The PDK used here is IHP SG13G2 with a modified .lib file: the timing, capacitance and power values were changed, while the .lef, .gds and wire RC files are unchanged. All results below are for the modified .lib, and differ from what the original PDK gives.

**src/rtl/aha_tlx_fwd_credit_mux.sv**
```systemverilog
// Credit-gated round-robin merge of NUM_CH AXI-stream source channels onto the
// single TLX forward payload link; credits are replenished by flow-channel beats.
module aha_tlx_fwd_credit_mux #(
    parameter int NUM_CH     = 4,
    parameter int CH_ID_W    = 2,
    parameter int DATA_W     = 40,
    parameter int CREDIT_W   = 4,
    parameter int MAX_CREDIT = 8
) (
    input  logic                         TLX_FWD_CLK,
    input  logic                         TLX_FWD_RESETn,
    input  logic [NUM_CH-1:0]            TLX_CH_TVALID,
    output logic [NUM_CH-1:0]            TLX_CH_TREADY,
    input  logic [NUM_CH*DATA_W-1:0]     TLX_CH_TDATA,
    output logic                         TLX_FWD_PAYLOAD_TVALID,
    input  logic                         TLX_FWD_PAYLOAD_TREADY,
    output logic [CH_ID_W+DATA_W-1:0]    TLX_FWD_PAYLOAD_TDATA,
    input  logic                         TLX_FWD_FLOW_TVALID,
    output logic                         TLX_FWD_FLOW_TREADY,
    input  logic [CH_ID_W-1:0]           TLX_FWD_FLOW_TDATA,
    output logic [NUM_CH*CREDIT_W-1:0]   TLX_CREDIT_CNT,
    output logic                         TLX_CREDIT_ERR
);

    localparam logic [CREDIT_W-1:0] CREDIT_MAX = CREDIT_W'(MAX_CREDIT);
    localparam logic [CREDIT_W-1:0] CREDIT_ONE = CREDIT_W'(1);
    localparam logic [CH_ID_W-1:0]  PTR_INIT   = CH_ID_W'(NUM_CH - 1);
    localparam logic [CH_ID_W:0]    NUM_CH_EXT = (CH_ID_W + 1)'(NUM_CH);

    logic                        active;
    logic [CREDIT_W-1:0]         credit [NUM_CH];
    logic [CH_ID_W-1:0]          ptr;
    logic                        out_vld;
    logic [CH_ID_W+DATA_W-1:0]   out_data;
    logic                        err;

    logic [NUM_CH-1:0]           eligible;
    logic [DATA_W-1:0]           ch_data [NUM_CH];
    logic [CH_ID_W-1:0]          cand;
    logic                        grant_vld;
    logic [CH_ID_W-1:0]          grant_id;
    logic [DATA_W-1:0]           grant_data;
    logic                        load_en;
    logic                        grant_fire;
    logic                        flow_fire;
    logic                        flow_id_ok;
    logic [NUM_CH-1:0]           dec_vec;
    logic [NUM_CH-1:0]           inc_vec;
    logic [NUM_CH-1:0]           ovf_vec;

    // Ready/credit traffic is only accepted from the first clock after reset release.
    always_ff @(posedge TLX_FWD_CLK or negedge TLX_FWD_RESETn) begin
        if (!TLX_FWD_RESETn) begin
            active <= 1'b0;
        end else begin
            active <= 1'b1;
        end
    end

    for (genvar i = 0; i < NUM_CH; i++) begin : g_ch
        assign ch_data[i]  = TLX_CH_TDATA[i*DATA_W +: DATA_W];
        assign eligible[i] = TLX_CH_TVALID[i] && (credit[i] != '0);
        assign TLX_CREDIT_CNT[i*CREDIT_W +: CREDIT_W] = credit[i];
    end

    assign load_en    = !out_vld || TLX_FWD_PAYLOAD_TREADY;
    assign grant_fire = active && grant_vld && load_en;
    assign flow_fire  = active && TLX_FWD_FLOW_TVALID;
    assign flow_id_ok = {1'b0, TLX_FWD_FLOW_TDATA} < NUM_CH_EXT;

    // Round-robin search starting one past the last granted channel.
    always_comb begin
        cand       = '0;
        grant_vld  = 1'b0;
        grant_id   = '0;
        grant_data = '0;
        for (int k = 1; k <= NUM_CH; k++) begin
            cand = CH_ID_W'((int'(ptr) + k) % NUM_CH);
            for (int i = 0; i < NUM_CH; i++) begin
                if (!grant_vld && eligible[i] && (cand == CH_ID_W'(i))) begin
                    grant_vld  = 1'b1;
                    grant_id   = cand;
                    grant_data = ch_data[i];
                end
            end
        end
    end

    always_comb begin
        TLX_CH_TREADY = '0;
        dec_vec       = '0;
        inc_vec       = '0;
        ovf_vec       = '0;
        for (int i = 0; i < NUM_CH; i++) begin
            TLX_CH_TREADY[i] = grant_fire && (grant_id == CH_ID_W'(i));
            dec_vec[i]       = grant_fire && (grant_id == CH_ID_W'(i));
            inc_vec[i]       = flow_fire && flow_id_ok && (TLX_FWD_FLOW_TDATA == CH_ID_W'(i));
            ovf_vec[i]       = inc_vec[i] && !dec_vec[i] && (credit[i] == CREDIT_MAX);
        end
    end

    // A same-cycle return and grant on one channel cancel; a return at full credit is dropped.
    always_ff @(posedge TLX_FWD_CLK or negedge TLX_FWD_RESETn) begin
        if (!TLX_FWD_RESETn) begin
            for (int i = 0; i < NUM_CH; i++) begin
                credit[i] <= CREDIT_MAX;
            end
            err <= 1'b0;
        end else begin
            for (int i = 0; i < NUM_CH; i++) begin
                if (inc_vec[i] && !dec_vec[i] && !ovf_vec[i]) begin
                    credit[i] <= credit[i] + CREDIT_ONE;
                end else if (dec_vec[i] && !inc_vec[i]) begin
                    credit[i] <= credit[i] - CREDIT_ONE;
                end
            end
            if (flow_fire && (!flow_id_ok || (|ovf_vec))) begin
                err <= 1'b1;
            end
        end
    end

    always_ff @(posedge TLX_FWD_CLK or negedge TLX_FWD_RESETn) begin
        if (!TLX_FWD_RESETn) begin
            out_vld  <= 1'b0;
            out_data <= '0;
            ptr      <= PTR_INIT;
        end else begin
            if (load_en) begin
                out_vld <= grant_fire;
            end
            if (grant_fire) begin
                out_data <= {grant_id, grant_data};
                ptr      <= grant_id;
            end
        end
    end

    assign TLX_FWD_PAYLOAD_TVALID = out_vld;
    assign TLX_FWD_PAYLOAD_TDATA  = out_data;
    assign TLX_FWD_FLOW_TREADY    = active;
    assign TLX_CREDIT_ERR         = err;

endmodule

```
**config.mk**
```make
export PLATFORM = ihp-sg13g2
export DESIGN_NAME = aha_tlx_fwd_credit_mux
export DESIGN_NICKNAME = d
export VERILOG_FILES = /design/src/rtl/aha_tlx_fwd_credit_mux.sv
export SDC_FILE = /design/constraint.sdc
export NUM_CORES = 1
export LEC_CHECK = 0
export ABC_AREA = 1
export BUFFER_PORTS_ARGS = -buffer_cell sg13g2_buf_4
export CAP_MARGIN = 40
export CORE_MARGIN = 20
export CORE_UTILIZATION = 40
export CTS_CLUSTER_DIAMETER = 40
export CTS_CLUSTER_SIZE = 7
export DETAILED_ROUTE_END_ITERATION = 6
export LIB_FILES = /design/modified/sg13g2_stdcell_typ_1p20V_25C.lib
export PLACE_DENSITY_LB_ADDON = 0.08
export SYNTH_ARGS = -nofsm -noshare
export SYNTH_HDL_FRONTEND = slang
export SYNTH_SLANG_ARGS = --single-unit
export TNS_END_PERCENT = 30
```
**constraint.sdc**
```tcl
create_clock -name TLX_FWD_CLK -period 6.5 [get_ports TLX_FWD_CLK]
set_input_delay 0.325 -clock TLX_FWD_CLK [delete_from_list [all_inputs] [get_ports TLX_FWD_CLK]]
set_output_delay 0.325 -clock TLX_FWD_CLK [all_outputs]
set_load 0.05 [all_outputs]
```
**ihp-sg13g2_excerpts/config.mk**
```make
# From ihp-sg13g2/config.mk (excerpt)
# The design's config.mk overrides what is set with ?=.
export DONT_USE_CELLS += \
sg13g2_lgcp_1 \
sg13g2_sighold \
sg13g2_slgcp_1 \
sg13g2_dfrbp_2
export IO_PLACER_V ?= Metal2
export IO_PLACER_H ?= Metal3
export CORE_MARGIN ?= 17.5
export PLACE_DENSITY ?= 0.65
export MIN_ROUTING_LAYER    ?= Metal2
export MAX_ROUTING_LAYER    ?= Metal5
```
**ihp-sg13g2_excerpts/tech.lef**
```lef
# From ihp-sg13g2/lef/sg13g2_tech.lef (excerpt)
LAYER Metal1
  TYPE ROUTING ;
  DIRECTION HORIZONTAL ;
  PITCH 0.42 ;
  WIDTH 0.16 ;
END Metal1
LAYER Metal2
  TYPE ROUTING ;
  DIRECTION VERTICAL ;
  PITCH 0.48 ;
  WIDTH 0.20 ;
END Metal2
LAYER Metal3
  TYPE ROUTING ;
  DIRECTION HORIZONTAL ;
  PITCH 0.42 ;
  WIDTH 0.20 ;
END Metal3
LAYER Metal4
  TYPE ROUTING ;
  DIRECTION VERTICAL ;
  PITCH 0.48 ;
  WIDTH 0.20 ;
END Metal4
LAYER Metal5
  TYPE ROUTING ;
  DIRECTION HORIZONTAL ;
  PITCH 0.42 ;
  WIDTH 0.20 ;
END Metal5
# From ihp-sg13g2/lef/sg13g2_stdcell.lef (excerpt)
SITE CoreSite
  CLASS CORE ;
  SIZE 0.48 BY 3.78 ;
END CoreSite
```
**ihp-sg13g2_excerpts/setRC.tcl**
```tcl
# From ihp-sg13g2/setRC.tcl (excerpt)
# kohm/um and pF/um, for estimates until the routed wires are extracted.
set_layer_rc -layer Metal2 -resistance 2.53519E-03 -capacitance 1.69121E-04
set_layer_rc -layer Metal3 -resistance 1.54329E-03 -capacitance 1.82832E-04
set_layer_rc -layer Metal4 -resistance 6.31424E-04 -capacitance 1.66454E-04
set_layer_rc -layer Metal5 -resistance 6.84051E-04 -capacitance 8.57431E-05
set_wire_rc -signal -resistance 2.07259E-03 -capacitance 1.73072E-04
set_wire_rc -clock -resistance 2.48603E-03 -capacitance 1.44812E-04
```
**ihp-sg13g2_excerpts/modified/cells.lib**
```liberty
/* modified .lib: these are not the original PDK's values */
/* An excerpt, not the whole library; the values are the modified ones that the flow read. It holds,
   for a selection of cell families, the type with the most total area after synthesis (run 1). It
   also covers part of the worst setup path after layout (run 1). Some of that path's arcs have
   their delay table, with only the index points near the path's slews and loads. The other tables
   are samples, cut to their first index points. Other cells, attributes and tables are omitted. */
/* /design/modified/sg13g2_stdcell_typ_1p20V_25C.lib (modified) */
library (sg13g2_stdcell_typ_1p20V_25C) {
  delay_model : table_lookup;
  capacitive_load_unit (1,pf);
  leakage_power_unit : "1pW";
  time_unit : "1ns";
  voltage_unit : "1V";
  input_threshold_pct_fall : 50;
  input_threshold_pct_rise : 50;
  nom_voltage : 1.2;
  output_threshold_pct_fall : 50;
  output_threshold_pct_rise : 50;
  slew_lower_threshold_pct_fall : 20;
  slew_lower_threshold_pct_rise : 20;
  slew_upper_threshold_pct_fall : 80;
  slew_upper_threshold_pct_rise : 80;
  power_lut_template (POWER_7x7ds1) {
    variable_1 : input_transition_time;
    variable_2 : total_output_net_capacitance;
  }
  lu_table_template (TIMING_DELAY_7x7ds1) {
    variable_1 : input_net_transition;
    variable_2 : total_output_net_capacitance;
  }
  power_lut_template (passive_POWER_7x1ds1) {
    variable_1 : input_transition_time;
  }
  cell (sg13g2_a221oi_1) {
    area : 14.5152;
    cell_leakage_power : 96.2922;
    pin (Y) {
      direction : "output";
      function : "!((A1*A2)+(B1*B2)+C1)";
      max_capacitance : 0.3;
      timing () {
        related_pin : "A1";
        timing_sense : negative_unate;
        timing_type : combinational;
        cell_rise (TIMING_DELAY_7x7ds1) {
          index_1 ("0.0186, 0.0966");
          index_2 ("0.001, 0.0234, 0.039");
          values ( \
            "0.126012, 0.362673, 0.525007", \
            "0.159462, 0.398604, 0.561341" \
          );
        }
      }
      internal_power () {
        related_pin : "C1";
        rise_power (POWER_7x7ds1) {
          index_1 ("0.0186, 0.0966, 0.174");
          index_2 ("0.001, 0.0234");
          values ( \
            "0.00375613, 0.00407106", \
            "0.00361172, 0.00383019", \
            "0.00374738, 0.00383518" \
          );
        }
      }
    }
    pin (A1) {
      direction : "input";
      capacitance : 0.00415317;
      rise_capacitance : 0.00411775;
      fall_capacitance : 0.00418859;
    }
    pin (A2) {
      direction : "input";
      capacitance : 0.00420346;
      rise_capacitance : 0.00427106;
      fall_capacitance : 0.00413587;
    }
    pin (B1) {
      direction : "input";
      capacitance : 0.00409434;
      rise_capacitance : 0.00408269;
      fall_capacitance : 0.00410599;
    }
    pin (B2) {
      direction : "input";
      capacitance : 0.00422883;
      rise_capacitance : 0.00431935;
      fall_capacitance : 0.00413832;
    }
    pin (C1) {
      direction : "input";
      capacitance : 0.00399826;
      rise_capacitance : 0.00410672;
      fall_capacitance : 0.0038898;
    }
  }
  cell (sg13g2_buf_1) {
    area : 7.2576;
    cell_leakage_power : 52.9522;
    pin (X) {
      direction : "output";
      function : "A";
      max_capacitance : 0.3;
    }
    pin (A) {
      direction : "input";
      capacitance : 0.00255763;
      rise_capacitance : 0.00259078;
      fall_capacitance : 0.00252448;
    }
  }
  cell (sg13g2_buf_4) {
    area : 14.5152;
    pin (X) {
      direction : "output";
      function : "A";
      max_capacitance : 1.2;
      timing () {
        related_pin : "A";
        timing_sense : positive_unate;
        timing_type : combinational;
        cell_fall (TIMING_DELAY_7x7ds1) {
          index_1 ("0.0186, 0.0966, 0.174");
          index_2 ("0.001, 0.0936, 0.156");
          values ( \
            "0.0986625, 0.200101, 0.256053", \
            "0.157755, 0.260787, 0.316988", \
            "0.196749, 0.303077, 0.359227" \
          );
        }
      }
    }
    pin (A) {
      direction : "input";
      capacitance : 0.00418343;
      rise_capacitance : 0.0043609;
      fall_capacitance : 0.00400597;
    }
  }
  cell (sg13g2_dfrbpq_1) {
    area : 48.9888;
    cell_leakage_power : 219.522;
    pin (Q) {
      direction : "output";
      function : "IQ";
      max_capacitance : 0.3;
      timing () {
        related_pin : "CLK";
        timing_sense : non_unate;
        timing_type : rising_edge;
        cell_fall (TIMING_DELAY_7x7ds1) {
          index_1 ("0.0186, 0.0966, 0.174");
          index_2 ("0.001, 0.0234, 0.039");
          values ( \
            "0.194399, 0.263489, 0.307101", \
            "0.241786, 0.311035, 0.35482", \
            "0.273643, 0.342855, 0.386592" \
          );
        }
      }
    }
    pin (CLK) {
      direction : "input";
      capacitance : 0.00340671;
      rise_capacitance : 0.0036523;
      fall_capacitance : 0.00312018;
      internal_power () {
        rise_power (passive_POWER_7x1ds1) {
          index_1 ("0.0186, 0.0966");
          values ( \
            "0.0148027, 0.0142851" \
          );
        }
      }
    }
    pin (D) {
      direction : "input";
      capacitance : 0.00174613;
      rise_capacitance : 0.00173372;
      fall_capacitance : 0.00175856;
    }
    pin (RESET_B) {
      direction : "input";
      capacitance : 0.00625659;
      rise_capacitance : 0.00626881;
      fall_capacitance : 0.00624641;
    }
    ff (IQ,IQN) {
      clear : "RESET_B'";
      clocked_on : "CLK";
      next_state : "D";
    }
  }
  cell (sg13g2_inv_1) {
    area : 5.4432;
    cell_leakage_power : 31.5016;
    pin (Y) {
      direction : "output";
      function : "!(A)";
      max_capacitance : 0.3;
    }
    pin (A) {
      direction : "input";
      capacitance : 0.00384238;
      rise_capacitance : 0.00391173;
      fall_capacitance : 0.00377305;
    }
  }
  cell (sg13g2_inv_2) {
    area : 7.2576;
    pin (Y) {
      direction : "output";
      function : "!(A)";
      max_capacitance : 0.6;
      timing () {
        related_pin : "A";
        timing_sense : negative_unate;
        timing_type : combinational;
        cell_rise (TIMING_DELAY_7x7ds1) {
          index_1 ("0.0966, 0.174");
          index_2 ("0.001, 0.0468");
          values ( \
            "0.0410695, 0.154594", \
            "0.0504183, 0.195328" \
          );
        }
      }
    }
    pin (A) {
      direction : "input";
      capacitance : 0.00760434;
      rise_capacitance : 0.00774038;
      fall_capacitance : 0.00746829;
    }
  }
  cell (sg13g2_mux2_1) {
    area : 18.144;
    cell_leakage_power : 162.584;
    pin (X) {
      direction : "output";
      function : "(!S*A0)+(S*A1)";
      max_capacitance : 0.3;
      timing () {
        related_pin : "A0";
        timing_sense : positive_unate;
        timing_type : combinational;
        cell_rise (TIMING_DELAY_7x7ds1) {
          index_1 ("0.0186, 0.0966");
          index_2 ("0.001, 0.0234");
          values ( \
            "0.0948702, 0.179673", \
            "0.137516, 0.222718" \
          );
        }
      }
    }
    pin (A0) {
      direction : "input";
      capacitance : 0.00322544;
      rise_capacitance : 0.00327469;
      fall_capacitance : 0.00317617;
    }
    pin (A1) {
      direction : "input";
      capacitance : 0.00334615;
      rise_capacitance : 0.0033952;
      fall_capacitance : 0.00329709;
    }
    pin (S) {
      direction : "input";
      capacitance : 0.00585836;
      rise_capacitance : 0.00591204;
      fall_capacitance : 0.00580467;
    }
  }
  cell (sg13g2_nand2_1) {
    area : 7.2576;
    cell_leakage_power : 40.6228;
    pin (Y) {
      direction : "output";
      function : "!(A*B)";
      max_capacitance : 0.3;
      internal_power () {
        related_pin : "B";
        rise_power (POWER_7x7ds1) {
          index_1 ("0.0186, 0.0966");
          index_2 ("0.001, 0.0234");
          values ( \
            "0.00157288, 0.00169185", \
            "0.00144987, 0.00158208" \
          );
        }
      }
    }
    pin (A) {
      direction : "input";
      capacitance : 0.00308795;
      rise_capacitance : 0.00313257;
      fall_capacitance : 0.00304332;
    }
    pin (B) {
      direction : "input";
      capacitance : 0.00318659;
      rise_capacitance : 0.00331275;
      fall_capacitance : 0.00306041;
    }
  }
  cell (sg13g2_nand2_2) {
    area : 10.8864;
    pin (Y) {
      direction : "output";
      function : "!(A*B)";
      max_capacitance : 0.6;
      timing () {
        related_pin : "A";
        timing_sense : negative_unate;
        timing_type : combinational;
        cell_fall (TIMING_DELAY_7x7ds1) {
          index_1 ("0.0186, 0.0966, 0.174");
          index_2 ("0.001, 0.0468");
          values ( \
            "0.0349763, 0.161894", \
            "0.0613169, 0.214055", \
            "0.0761788, 0.259362" \
          );
        }
      }
    }
    pin (A) {
      direction : "input";
      capacitance : 0.00598303;
      rise_capacitance : 0.00608212;
      fall_capacitance : 0.00588396;
    }
    pin (B) {
      direction : "input";
      capacitance : 0.00611305;
      rise_capacitance : 0.00636897;
      fall_capacitance : 0.00585713;
    }
  }
  cell (sg13g2_nor2_1) {
    area : 7.2576;
    cell_leakage_power : 43.1202;
    pin (Y) {
      direction : "output";
      function : "!(A+B)";
      max_capacitance : 0.3;
    }
    pin (A) {
      direction : "input";
      capacitance : 0.0031319;
      rise_capacitance : 0.00310255;
      fall_capacitance : 0.00316126;
    }
    pin (B) {
      direction : "input";
      capacitance : 0.00300663;
      rise_capacitance : 0.00308255;
      fall_capacitance : 0.0029307;
    }
  }
  cell (sg13g2_nor4_2) {
    area : 21.7728;
    pin (Y) {
      direction : "output";
      function : "!(A+B+C+D)";
      max_capacitance : 0.6;
      timing () {
        related_pin : "D";
        timing_sense : negative_unate;
        timing_type : combinational;
        cell_rise (TIMING_DELAY_7x7ds1) {
          index_1 ("0.0966, 0.174");
          index_2 ("0.001, 0.0468");
          values ( \
            "0.0752874, 0.318012", \
            "0.0908367, 0.341767" \
          );
        }
      }
    }
    pin (A) {
      direction : "input";
      capacitance : 0.00593165;
      rise_capacitance : 0.00586312;
      fall_capacitance : 0.00600016;
    }
    pin (B) {
      direction : "input";
      capacitance : 0.00588867;
      rise_capacitance : 0.0058708;
      fall_capacitance : 0.00590654;
    }
    pin (C) {
      direction : "input";
      capacitance : 0.00584222;
      rise_capacitance : 0.00587115;
      fall_capacitance : 0.00581329;
    }
    pin (D) {
      direction : "input";
      capacitance : 0.00569999;
      rise_capacitance : 0.00589024;
      fall_capacitance : 0.00550974;
    }
  }
  cell (sg13g2_o21ai_1) {
    area : 9.072;
    cell_leakage_power : 117.775;
    pin (Y) {
      direction : "output";
      function : "!((A1+A2)*B1)";
      max_capacitance : 0.3;
      timing () {
        related_pin : "A2";
        timing_sense : negative_unate;
        timing_type : combinational;
        cell_rise (TIMING_DELAY_7x7ds1) {
          index_1 ("0.0186, 0.0966");
          index_2 ("0.0234, 0.039");
          values ( \
            "0.186073, 0.278413", \
            "0.216713, 0.309356" \
          );
        }
      }
    }
    pin (A1) {
      direction : "input";
      capacitance : 0.00384357;
      rise_capacitance : 0.00394917;
      fall_capacitance : 0.00373797;
    }
    pin (A2) {
      direction : "input";
      capacitance : 0.00380828;
      rise_capacitance : 0.0040214;
      fall_capacitance : 0.00359517;
    }
    pin (B1) {
      direction : "input";
      capacitance : 0.00365898;
      rise_capacitance : 0.00376157;
      fall_capacitance : 0.00355639;
    }
  }
  cell (sg13g2_or2_1) {
    area : 9.072;
    cell_leakage_power : 72.3838;
    pin (X) {
      direction : "output";
      function : "(A+B)";
      max_capacitance : 0.3;
      timing () {
        related_pin : "A";
        timing_sense : positive_unate;
        timing_type : combinational;
        cell_rise (TIMING_DELAY_7x7ds1) {
          index_1 ("0.0186, 0.0966");
          index_2 ("0.001, 0.0234");
          values ( \
            "0.0620034, 0.134575", \
            "0.102883, 0.176031" \
          );
        }
      }
    }
    pin (A) {
      direction : "input";
      capacitance : 0.00264156;
      rise_capacitance : 0.00263145;
      fall_capacitance : 0.00265166;
    }
    pin (B) {
      direction : "input";
      capacitance : 0.00245792;
      rise_capacitance : 0.00251339;
      fall_capacitance : 0.00240244;
    }
  }
  cell (sg13g2_tiehi) {
    area : 7.2576;
    cell_leakage_power : 33.0977;
    pin (L_HI) {
      direction : "output";
      function : "1";
    }
  }
  cell (sg13g2_xnor2_1) {
    area : 14.5152;
    cell_leakage_power : 146.075;
    pin (Y) {
      direction : "output";
      function : "!(A^B)";
      max_capacitance : 0.3;
      timing () {
        related_pin : "A";
        timing_sense : non_unate;
        timing_type : combinational;
        cell_rise (TIMING_DELAY_7x7ds1) {
          index_1 ("0.0186, 0.0966, 0.174");
          index_2 ("0.001, 0.0234, 0.039");
          values ( \
            "0.0473246, 0.162181, 0.240422", \
            "0.0712859, 0.190167, 0.268725", \
            "0.0861711, 0.214339, 0.293575" \
          );
        }
      }
    }
    pin (A) {
      direction : "input";
      capacitance : 0.00612775;
      rise_capacitance : 0.00616393;
      fall_capacitance : 0.00609157;
    }
    pin (B) {
      direction : "input";
      capacitance : 0.00554626;
      rise_capacitance : 0.00556947;
      fall_capacitance : 0.00552304;
    }
  }
}
```
# results with the modified .lib
# The excerpt's cells in the synthesized netlist (run 1)
# synth_cell_usage
lib_cell	count	total_area_um2
dfrbpq_1	63	3086.3
nand2_1	75	544.3
a221oi_1	32	464.5
inv_1	71	386.5
nor2_1	50	362.9
o21ai_1	26	235.9
xnor2_1	15	217.7
buf_1	18	130.6
nand2_2	7	76.2
mux2_1	3	54.4
nor4_2	2	43.5
inv_2	4	29.0
buf_4	1	14.5
or2_1	1	9.1
tiehi	1	7.3
types not in the excerpt (18)	185	1907.7
total	554	7570.5

# Cell delays on the worst setup path of the routed design (run 1)
# Extracted parasitics: loads include the wires, and delays are computed at the effective capacitance, not at the whole load.
# layout_launch
path_type	register to output
launch_clock_arrival_ns	0.5917
# layout_arcs
lib_cell	arc	edges	input_wire_delay_ns	in_slew_ns	output_load_pF	arc_delay_ns
dfrbpq_1	CLK to Q	rise to fall	0.0000	0.0637	0.0258	0.2977
inv_2	A to Y	fall to rise	0.0003	0.1070	0.0173	0.0842
nand2_2	A to Y	rise to fall	0.0002	0.0682	0.0092	0.0772
o21ai_1	A2 to Y	fall to rise	0.0001	0.0667	0.0283	0.2339
nor2_1	B to Y	rise to fall	0.0004	0.2602	0.0156	0.1222
nor4_2	B to Y	fall to rise	0.0002	0.0922	0.0078	0.1490
nand2_2	A to Y	rise to fall	0.0001	0.1166	0.0177	0.1236
nor4_2	D to Y	fall to rise	0.0002	0.0970	0.0106	0.1264
nand2_2	A to Y	rise to fall	0.0001	0.1320	0.0092	0.0978
o21ai_1	A2 to Y	fall to rise	0.0001	0.0819	0.0365	0.2885
buf_1	A to X	rise to rise	0.0002	0.3270	0.0281	0.3401
buf_1	A to X	rise to rise	0.0002	0.1928	0.0372	0.3367
nor2_1	B to Y	rise to fall	0.0005	0.2490	0.0158	0.1210
buf_4	A to X	fall to fall	0.0001	0.0912	0.0540	0.2119
# layout_path_end
t_arrival_ns	3.2053
t_required_ns	6.1750
setup_slack_ns	2.9697

# results with the modified .lib
==> results.json, run 1 <==
{
  "setup_tns_ns": 0,
  "core_area_um2": 18160,
  "hold_class": "in2reg",
  "seq_area_frac_synth_pct": 40.77,
  "crit_buf_inv": 4,
  "max-cap-violations": 0,
  "grt_first_pass_wirelength_um": 34430,
  "crit_family": "buffers and inverters",
  "cts_inserted_buffers": 17,
  "cp.required_ns": 6.17,
  "fmax_mhz": 283.3,
  "num_vias": 4698,
  "cts_max_path_buffers": 2,
  "drt_iter0_markers": 186,
  "rows": 35,
  "track_usage_pct": 9.790,
  "antenna_found_initial": 0,
  "drive_gt1_share_pct": 34.79,
  "synthMostInstantiatedCell": "nand2_1",
  "postCtsSetupRepairBufs": 0,
  "period_share_pct": 54.31,
  "chipHeight_um": 177.6,
  "yosys-top-cells-count": "nand2_1 (75), inv_1 (71), dfrbpq_1 (63)",
  "io_buffer_count": 234,
  "drv_fanout": 1,
  "crit_arrival_ns": 3.21,
  "finish.utilization_pct": 63.29,
  "start_util_pct": 41.69,
  "worst_path_most_repeated_cell": "nand2_2",
  "p_leak_nw": 275.4,
  "cts_tree": "done",
  "cts-root-buf": "buf_4",
  "yosys.area.top_type": "dfrbpq_1",
  "slew_headroom_pct": 71.96,
  "n_antenna_cell": 0,
  "fin_nets": 996,
  "p_int_w": 0.001954,
  "avgRoutedWirePerCell_um": 28.54,
  "swShare_pct": 37.43,
  "synth_fp_nets": 724,
  "path_max_fanout": 7,
  "ios": 235,
  "ir_drop_mv": 8.846,
  "clock_skew_ns": 0.008247,
  "violations": "fanout limit",
  "drt.antenna.violating_nets": 0,
  "finalHoldViolations": 0,
  "cts.sinks": 63,
  "start_kind": "flop",
  "comb_power_share_pct": 50.7,
  "finalMaxSlewViolations": 0,
  "synth.avg_cell_area_um2": 13.67,
  "vias_per_cell": 5.695,
  "ys_types": 33,
  "fin_crit_ns": 3.530,
  "outcome": "finished with violations",
  "grt_max_degree": 17,
  "p_seq_share_pct": 36.6,
  "rsz0062_at_grt": "no",
  "cp-end-kind": "primary output",
  "total_power_w": 0.003123,
  "htree_levels": 4,
  "cp_slowest_stage_delay_ns": 0.34,
  "setup_viol": 0,
  "tightest_slew_ns": 0.7030,
  "hpwl_um": 20560,
  "p_clk_share_pct": 12.7,
  "synthCells": 554,
  "grt_pass1_vias": 4842,
  "path_clk_slew_ns": 0.06,
  "taps": 0,
  "regToRegSetupSlack_ns": 3.05,
  "drc": 0,
  "p_switching_w": 0.001169,
  "die_w_um": 177.6,
  "filler_cell_count": 980,
  "drtPass1Iterations": 4,
  "yosys_register_bits": 63,
  "ys.flop_type": "dfrbpq_1",
  "synth_top_area_share_pct": 40.77,
  "pwr_density_cell_nw_per_um2": 271.7,
  "critPathKind": "reg2out",
  "gp_congestion": 0.5488,
  "drt-total-wl_um": 23540,
  "area_growth_pct": 51.81,
  "synthTopCellsByArea": "dfrbpq_1 (41%), nand2_1 (7.2%), a221oi_1 (6.1%)",
  "die_area_um2": 31530,
  "synth_area_um2": 7571,
  "cp_slowest_cell": "buf_1",
  "clk_latency_ns": 0.59,
  "grt_overflow": 0,
  "crit_chain": "inv_2 -> nand2_2 -> o21ai_1 -> nor2_1 -> nor4_2 -> nand2_2 -> nor4_2 -> nand2_2 -> o21ai_1 -> buf_1 -> buf_1 -> nor2_1 -> buf_4",
  "ys_warn_count": 1
}
flip-flops by register name, summed over array words and instances, names as in the netlist:
register	count
TLX_FWD_PAYLOAD_TDATA	42
TLX_FWD_FLOW_TREADY	1
ptr	2
TLX_CREDIT_ERR	1
TLX_CREDIT_CNT	16
TLX_FWD_PAYLOAD_TVALID	1
power groups by stage:
stage	Combinational, W	Sequential, W	Clock (W)
2_1_floorplan	0.000750	0.00140	0
3_3_place_gp	0.00157	0.00115	0
3_5_place_dp	0.00158	0.00116	0
4_1_cts	0.00159	0.00114	0.000403
5_1_grt	0.00170	0.00116	0.000420
6_report	0.00158	0.00114	0.000397
timing repair:
item,4_1_cts,5_1_grt
hold buffers,2,1
gates resized for setup,0,0
hold endpoints to repair,2,3
cells in the final DEF (no fill, tap or decap):
cell / instances
buf_4: 235
nand2_1: 75
inv_1: 72
dfrbpq_1: 63
nor2_1: 50
buf_1: 43
a21oi_1: 40
a221oi_1: 32
nor2b_1: 31
a22oi_1: 27
o21ai_1: 26
nor3_1: 17
buf_8: 16
xnor2_1: 15
nand3_1: 13
nand4_1: 11
nor2_2: 8
nand2_2: 7
xor2_1: 6
nor3_2: 5
nor4_1: 5
inv_2: 4
a21oi_2: 4
inv_4: 3
a21o_1: 3
mux2_1: 3
dlygate4sd3_1: 3
nor4_2: 2
nor2b_2: 2
tiehi: 1
nand2b_2: 1
or2_1: 1
nand3b_1: 1
worst paths after layout:
kind                                             end                      start  cells past startpoint
max                                 TLX_CH_TREADY[1]          TLX_CREDIT_CNT[4]                     13
min                         TLX_FWD_PAYLOAD_TDATA[9]           TLX_CH_TDATA[89]                      3
max reg2reg                TLX_FWD_PAYLOAD_TDATA[23]          TLX_CREDIT_CNT[4]                     15
min reg2reg                TLX_FWD_PAYLOAD_TDATA[11]  TLX_FWD_PAYLOAD_TDATA[11]                      2
max in group asynchronous   TLX_FWD_PAYLOAD_TDATA[4]             TLX_FWD_RESETn                      6
min in group asynchronous         TLX_CREDIT_CNT[14]             TLX_FWD_RESETn                      2
worst min-delay path, delay by kind of cell:
family                 cells  cell delay [ns]
AO/OA/AOI/OAI              2             0.13
buffers and inverters      1             0.10
area by class of cell:
cell class | instances | area (µm²) | share of cell area, %
inverters | 78 | 448.2 | 3.899
clock inverters | 1 | 5.443 | 0.04736
repair buffers | 280 | 3758 | 32.69
multi-input cells | 385 | 3798 | 33.04
tie cells | 1 | 7.258 | 0.06314
clock buffers | 17 | 391.9 | 3.410
flip-flops and latches | 63 | 3086 | 26.85
metrics by stage:
step / area (µm²) / hold WS (ns) / cells / worst slack (ns)
2_1_floorplan: 7571 / 0.3813 / 554 / 3.912
3_3_place_gp: 11050 / 0.3391 / 804 / 3.131
3_5_place_dp: 11050 / 0.3491 / 804 / 3.011
4_1_cts: 11480 / 0.002112 / 824 / 2.921
5_1_grt: 11490 / 0.01194 / 825 / 2.607
6_report: 11490 / 0.04607 / 825 / 2.970
routing by layer:
layer   wire length (µm)  up-vias  track usage, %
Metal5                 0        -               0
Metal4               302        0               0
Metal3             10730       75           15.80
Metal2             12510     2148           24.33
Metal1                 -     2475               -
kinds of logic after synthesis:
group	share of synthesized area, %
flip-flops	40.77
multiplexers	0.7190
XOR/XNOR	4.026
other	0.09587
buffers and inverters	8.988
AND/OR/NAND/NOR	26.22
AO/OA/AOI/OAI	19.18
Note: power is estimated with default switching activity, not from simulation.
==> inputs of run 2 (changes only) <==
clock period = 2.9 ns   (was 6.5 ns; I/O delays follow)
# results with the modified .lib
==> run 2 against run 1 <==
Against the previous run:
- critical endpoint is now TLX_FWD_PAYLOAD_TDATA[8]
- clock skew up 0.0021 ns
- cell count is 24% higher
- die area did not move
- highest routed layer unchanged
- total power increased to 2.5 times the previous value
- setup slack got worse by 2.9 ns
- non-clock buffer count increased by 197
- sequential share of layout area is 5.4 points lower
- the run still ends with fanout limit unresolved
- sequential power grew 130%
==> results.json, run 2 (synthesis gave the netlist of run 1 again) <==
{
  "outcome": "finished with violations",
  "violations": "fanout limit",
  "cts.sinks": 63,
  "cts-root-buf": "buf_4",
  "ir_drop_mv": 8.203,
  "hpwl_um": 20780,
  "finalMaxSlewViolations": 0,
  "chipHeight_um": 177.6,
  "gp_congestion": 0.5487,
  "fin_nets": 1193,
  "drive_gt1_share_pct": 32.39,
  "fin_crit_ns": 2.862,
  "io_buffer_count": 234,
  "finish.utilization_pct": 80.12,
  "final_cell_area_um2": 14550,
  "cp-end-kind": "flop",
  "slew_headroom_pct": 80.91,
  "die_area_um2": 31530,
  "cp.required_ns": 3.28,
  "vias_per_cell": 6.104,
  "ios": 235,
  "area_growth_pct": 92.19,
  "hold_start": "TLX_CH_TDATA[114]",
  "dpl.cell_count": 818,
  "drt_iter0_markers": 580,
  "final_common_cell": "buf_4",
  "ff2ff_path_depth": 14,
  "wl_metal4_um": 3026,
  "final_cell_mix": "buf_4 (235), dlygate4sd3_1 (153), nand2_1 (73)",
  "wl_metal2_um": 16610,
  "die_w_um": 177.6,
  "finalHoldViolations": 0,
  "hold_class": "in2reg",
  "p_leak_nw": 212.1,
  "routed-wl-metal3_um": 13340,
  "avgRoutedWirePerCell_um": 32.27,
  "track_usage_pct": 13.32,
  "n_antenna_cell": 0,
  "holdPathStages": 4,
  "drt.antenna.violating_nets": 0,
  "drt-total-wl_um": 32980,
  "largest_register_ffs": 42,
  "num_vias": 6238,
  "stdcell_count": 1022,
  "drv_fanout": 1,
  "period_share_pct": 98.70,
  "core_area_um2": 18160,
  "grt_max_degree": 17,
  "cts_tree": "done",
  "clock_skew_ns": 0.01038,
  "reg2reg_from": "ptr[1]",
  "crit_arrival_ns": 3.24,
  "worst_slack_ns": 0.03764,
  "total_power_w": 0.007831,
  "grt_first_pass_wirelength_um": 45890,
  "cts_max_path_buffers": 2,
  "cts_inserted_buffers": 17,
  "setup_viol": 0,
  "drc": 0,
  "taps": 0,
  "path_clk_slew_ns": 0.07,
  "worstReg2RegEnd": "TLX_FWD_PAYLOAD_TDATA[8]",
  "path_max_fanout": 8,
  "rows": 35,
  "hold-path-endpoint": "TLX_FWD_PAYLOAD_TDATA[34]",
  "start_kind": "flop",
  "antenna_found_initial": 0,
  "grt_pass1_vias": 5896,
  "htree_levels": 4,
  "fmax_mhz": 349.4,
  "start_util_pct": 41.69,
  "critPathKind": "reg2reg",
  "detailed_place.area_um2": 11230,
  "max-cap-violations": 0,
  "rsz0062_at_grt": "yes",
  "pwr_density_cell_nw_per_um2": 538.2,
  "post-place-ws_ns": 0.1999,
  "tightest_slew_ns": 0.4786,
  "regToRegSetupSlack_ns": 0.04,
  "grt_overflow": 0,
  "drtPass1Iterations": 4,
  "crit_start": "ptr[1]",
  "clk_latency_ns": 0.60
}
[run 2: cell types whose count changed in the layout (fill, tap and decap cells not counted), moves of 2 or more]
cell and delta:
dlygate4sd3_1 +150, buf_2 +7, dfrbpq_1 -16, nand2_2 +2
nand2_1 -2, nor2_1 -4, buf_8 +11, dfrbpq_2 +16
buf_1 +29, nor2_2 +4
[run 2: critical path, cell delays in order (launching register included)]
cell and delay [ns]:
dfrbpq_2 0.30, nand2b_2 0.17, nor3_1 0.06, nor2_1 0.07, nand2_2 0.14, nor4_2 0.14
nand2_2 0.13, or2_1 0.15, o21ai_1 0.24, buf_4 0.34, buf_2 0.26, nand2_1 0.16
nand3_1 0.14, a221oi_1 0.09, a21oi_1 0.25
[run 2: repair_timing]
action	4_1_cts	5_1_grt
hold endpoints to repair	41	1
resized for setup	2	35
hold buffers	152	1
endpoints found under the setup margin	1	28
pin swaps	0	13
setup buffers	0	33
[run 2: worst max path at each step]
stage	endpoint
final	TLX_FWD_PAYLOAD_TDATA[8]
after global routing	TLX_FWD_PAYLOAD_TDATA[8]
after CTS	TLX_CH_TREADY[3]
after detailed placement	TLX_FWD_PAYLOAD_TDATA[32]
after global placement	TLX_FWD_PAYLOAD_TDATA[38]
after floorplan	TLX_CREDIT_CNT[11]
[run 2: cell type report]
cell class                      instances  area [µm²]
Clock buffer                           17       391.9
Clock inverter                          1       5.443
Fill cell                             659        3611
Inverter                               78       450.0
Multi-Input combinational cell        385        3841
Sequential cell                        63        3115
Tie cell                                1       7.258
Timing Repair Buffer                  477        6741
[run 2: where the power goes]
group	internal, W	switching [W]	total, W
combinational	0.00189	0.00244	0.00433
clock	0.000611	0.000304	0.000915
sequential	0.00236	0.000231	0.00259
total	0.00486	0.00297	0.00783
[run 2: layer usage]
metal	GRT usage, %	vias up	part of all wire (%)
Metal3	18.52	374	40
Metal1	-	2875	-
Metal5	0	-	0
Metal4	2.158	0	9.2
Metal2	34.83	2989	50
[run 2: metrics by stage]
stage	hold WS (ns)	TNS, ns
after floorplan	0.2327	0
after global placement	0.3393	0
after detailed placement	0.3418	0
after CTS	0.001756	0
after global routing	0.003514	-0.3573
final	0.01176	0
==> inputs of run 3 (changes only) <==
GPL_TIMING_DRIVEN = 0   (was not set)
SETUP_SLACK_MARGIN = 0.05   (was not set)
clock period = 3.6 ns   (was 2.9 ns; I/O delays follow)
# results with the modified .lib
==> run 3 against run 2 <==
Against the previous run:
- the run ends with hold timing, fanout limit unresolved
- global-route usage decreased by 0.39 points
- sequential power decreased by 20%
- design area down 6.1%
- critical path depth is 5 higher
- maximum frequency fell by 14%
- hold slack worse by 0.062 ns
- flip-flop and latch count did not move
- cell count is 5.8% lower
- via count is 6.6% lower
- register-to-register slack gained 0.24 ns
- critical path type unchanged
- largest power group unchanged
==> results.json, run 3 (synthesis gave the netlist of run 1 again) <==
{
  "cts_max_path_buffers": 2,
  "grt_pass1_vias": 5646,
  "final_common_cell": "buf_4",
  "outcome": "finished with violations",
  "path_clk_slew_ns": 0.06,
  "path_max_fanout": 8,
  "largest_register_ffs": 42,
  "antenna_found_initial": 0,
  "finish.utilization_pct": 75.23,
  "worstReg2RegEnd": "TLX_FWD_PAYLOAD_TDATA[25]",
  "drt_iter0_markers": 430,
  "grt_overflow": 0,
  "rows": 35,
  "num_vias": 5828,
  "drt.antenna.violating_nets": 0,
  "drc": 0,
  "cts_tree": "done",
  "wl_metal2_um": 15980,
  "cp.required_ns": 4.05,
  "cp-end-kind": "flop",
  "slew_headroom_pct": 80.85,
  "avgRoutedWirePerCell_um": 32.12,
  "start_kind": "flop",
  "clock_skew_ns": 0.008702,
  "period_share_pct": 92.33,
  "setup_tns_ns": 0,
  "area_growth_pct": 80.47,
  "ff2ff_path_depth": 19,
  "grt_first_pass_wirelength_um": 44380,
  "crit_chain": "inv_4 -> nand2_1 -> nor2b_1 -> nor3_1 -> nor2_1 -> nand2_2 -> nor2_1 -> o21ai_1 -> nand2_2 -> or2_1 -> nor2b_1 -> nor3_1 -> inv_1 -> buf_1 -> buf_8 -> nand2_1 -> nand4_1 -> dlygate4sd3_1 -> mux2_1",
  "reg2reg_from": "TLX_CREDIT_CNT[12]",
  "cp_slowest_stage_delay_ns": 0.69,
  "drt-total-wl_um": 30930,
  "p_leak_nw": 230.3,
  "ir_drop_mv": 9.858,
  "finalMaxSlewViolations": 0,
  "die_w_um": 177.6,
  "hold-path-endpoint": "TLX_FWD_PAYLOAD_TDATA[2]",
  "htree_levels": 4,
  "setup_viol": 0,
  "hold_class": "in2reg",
  "tightest_slew_ns": 0.4802,
  "track_usage_pct": 12.94,
  "rsz0062_at_grt": "no",
  "vias_per_cell": 6.052,
  "finalHoldViolations": 1,
  "cts_inserted_buffers": 17,
  "wl_metal4_um": 2533,
  "hpwl_um": 21970,
  "drive_gt1_share_pct": 32.29,
  "cp_slowest_cell": "dlygate4sd3_1",
  "fin_nets": 1134,
  "grt_max_degree": 17,
  "fmax_mhz": 300.9,
  "pwr_density_cell_nw_per_um2": 459.5,
  "n_antenna_cell": 0,
  "io_buffer_count": 234,
  "gp_congestion": 0.5454,
  "cts-root-buf": "buf_4",
  "violations": "hold timing, fanout limit",
  "drtPass1Iterations": 5,
  "die_area_um2": 31530,
  "start_util_pct": 41.69,
  "hold_start": "TLX_CH_TDATA[42]",
  "regToRegSetupSlack_ns": 0.28,
  "routed-wl-metal3_um": 12350,
  "clk_latency_ns": 0.60,
  "core_area_um2": 18160,
  "max-cap-violations": 0,
  "ios": 235,
  "holdPathStages": 3,
  "cts.sinks": 63,
  "final_cell_mix": "buf_4 (237), dlygate4sd3_1 (120), nand2_1 (75)",
  "fin_crit_ns": 3.324,
  "chipHeight_um": 177.6,
  "hold_ws_ns": -0.05056,
  "drv_fanout": 1,
  "taps": 0,
  "critPathKind": "reg2reg",
  "crit_arrival_ns": 3.77
}
[run 3: changes by cell type in the layout (fill, tap and decap cells not counted), sizes merged]
| cell | previous run | this run |
|---|---|---|
| buf | 341 | 315 |
| dlygate4sd3 | 153 | 120 |
[run 3: worst max-delay path: cells and delay by family (launching register included)]
kind,cells,cell delay [ns]
AO/OA/AOI/OAI,1,0.06
flip-flops,1,0.32
AND/OR/NAND/NOR,12,1.19
multiplexers,1,0.16
buffers and inverters,5,1.43
[run 3: per-stage QoR]
step | instances | setup slack [ns] | total power (W) | hold WS [ns] | instance area, µm²
5_1_grt | 963 | 0.06299 | 0.006548 | 0.02056 | 13660
3_5_place_dp | 823 | 0.3965 | 0.005091 | 0.3444 | 11220
4_1_cts | 962 | 0.09907 | 0.006130 | 0.002027 | 13600
2_1_floorplan | 554 | 1.012 | 0.003886 | 0.2677 | 7571
3_3_place_gp | 788 | 0.9665 | 0.004922 | 0.3381 | 10970
6_report | 963 | 0.2763 | 0.006279 | -0.05056 | 13660
[run 3: cell type report]
class	count	area (µm²)
timing repair buffer	391	5668
fill	753	4498
multi-input combinational	385	3808
sequential	63	3086
inverter	78	448.2
clock buffer	17	391.9
buffer	27	248.6
tie	1	7.258
clock inverter	1	5.443
[run 3: where the power goes]
group          total (W)  internal [W]  switching (W)
sequential       0.00207       0.00188       0.000190
clock           0.000729      0.000492       0.000237
combinational    0.00348       0.00157        0.00191
[run 3: what timing repair did]
action | in CTS | in global routing
endpoints found under the hold margin | 41 | 0
setup buffers | 0 | 2
hold buffers | 121 | 0
gates resized for setup | 0 | 19
setup endpoints to repair | 0 | 22
[run 3: worst max path at each step]
stage | from | to | slack (ns) | cells after the start
after global routing | TLX_CREDIT_CNT[12] | TLX_FWD_PAYLOAD_TDATA[25] | 0.06 | 19
after CTS | TLX_CREDIT_CNT[4] | TLX_FWD_PAYLOAD_TDATA[4] | 0.1 | 19
after detailed placement | TLX_CREDIT_CNT[4] | TLX_FWD_PAYLOAD_TDATA[32] | 0.40 | 19
after floorplan | TLX_CREDIT_CNT[8] | TLX_CREDIT_CNT[11] | 1.01 | 22
after global placement | TLX_CREDIT_CNT[12] | TLX_FWD_PAYLOAD_TDATA[28] | 0.97 | 19
final | TLX_CREDIT_CNT[12] | TLX_FWD_PAYLOAD_TDATA[25] | 0.28 | 19
[run 3: per-layer routing]
| layer | vias to the layer above | global-route usage, % | part of all wire [%] |
|---|---|---|---|
| Metal3 | 324 | 17.44 | 40 |
| Metal5 | - | 0.09013 | 0.22 |
| Metal1 | 2760 | - | - |
| Metal2 | 2742 | 35.04 | 52 |
| Metal4 | 2 | 1.477 | 8.2 |
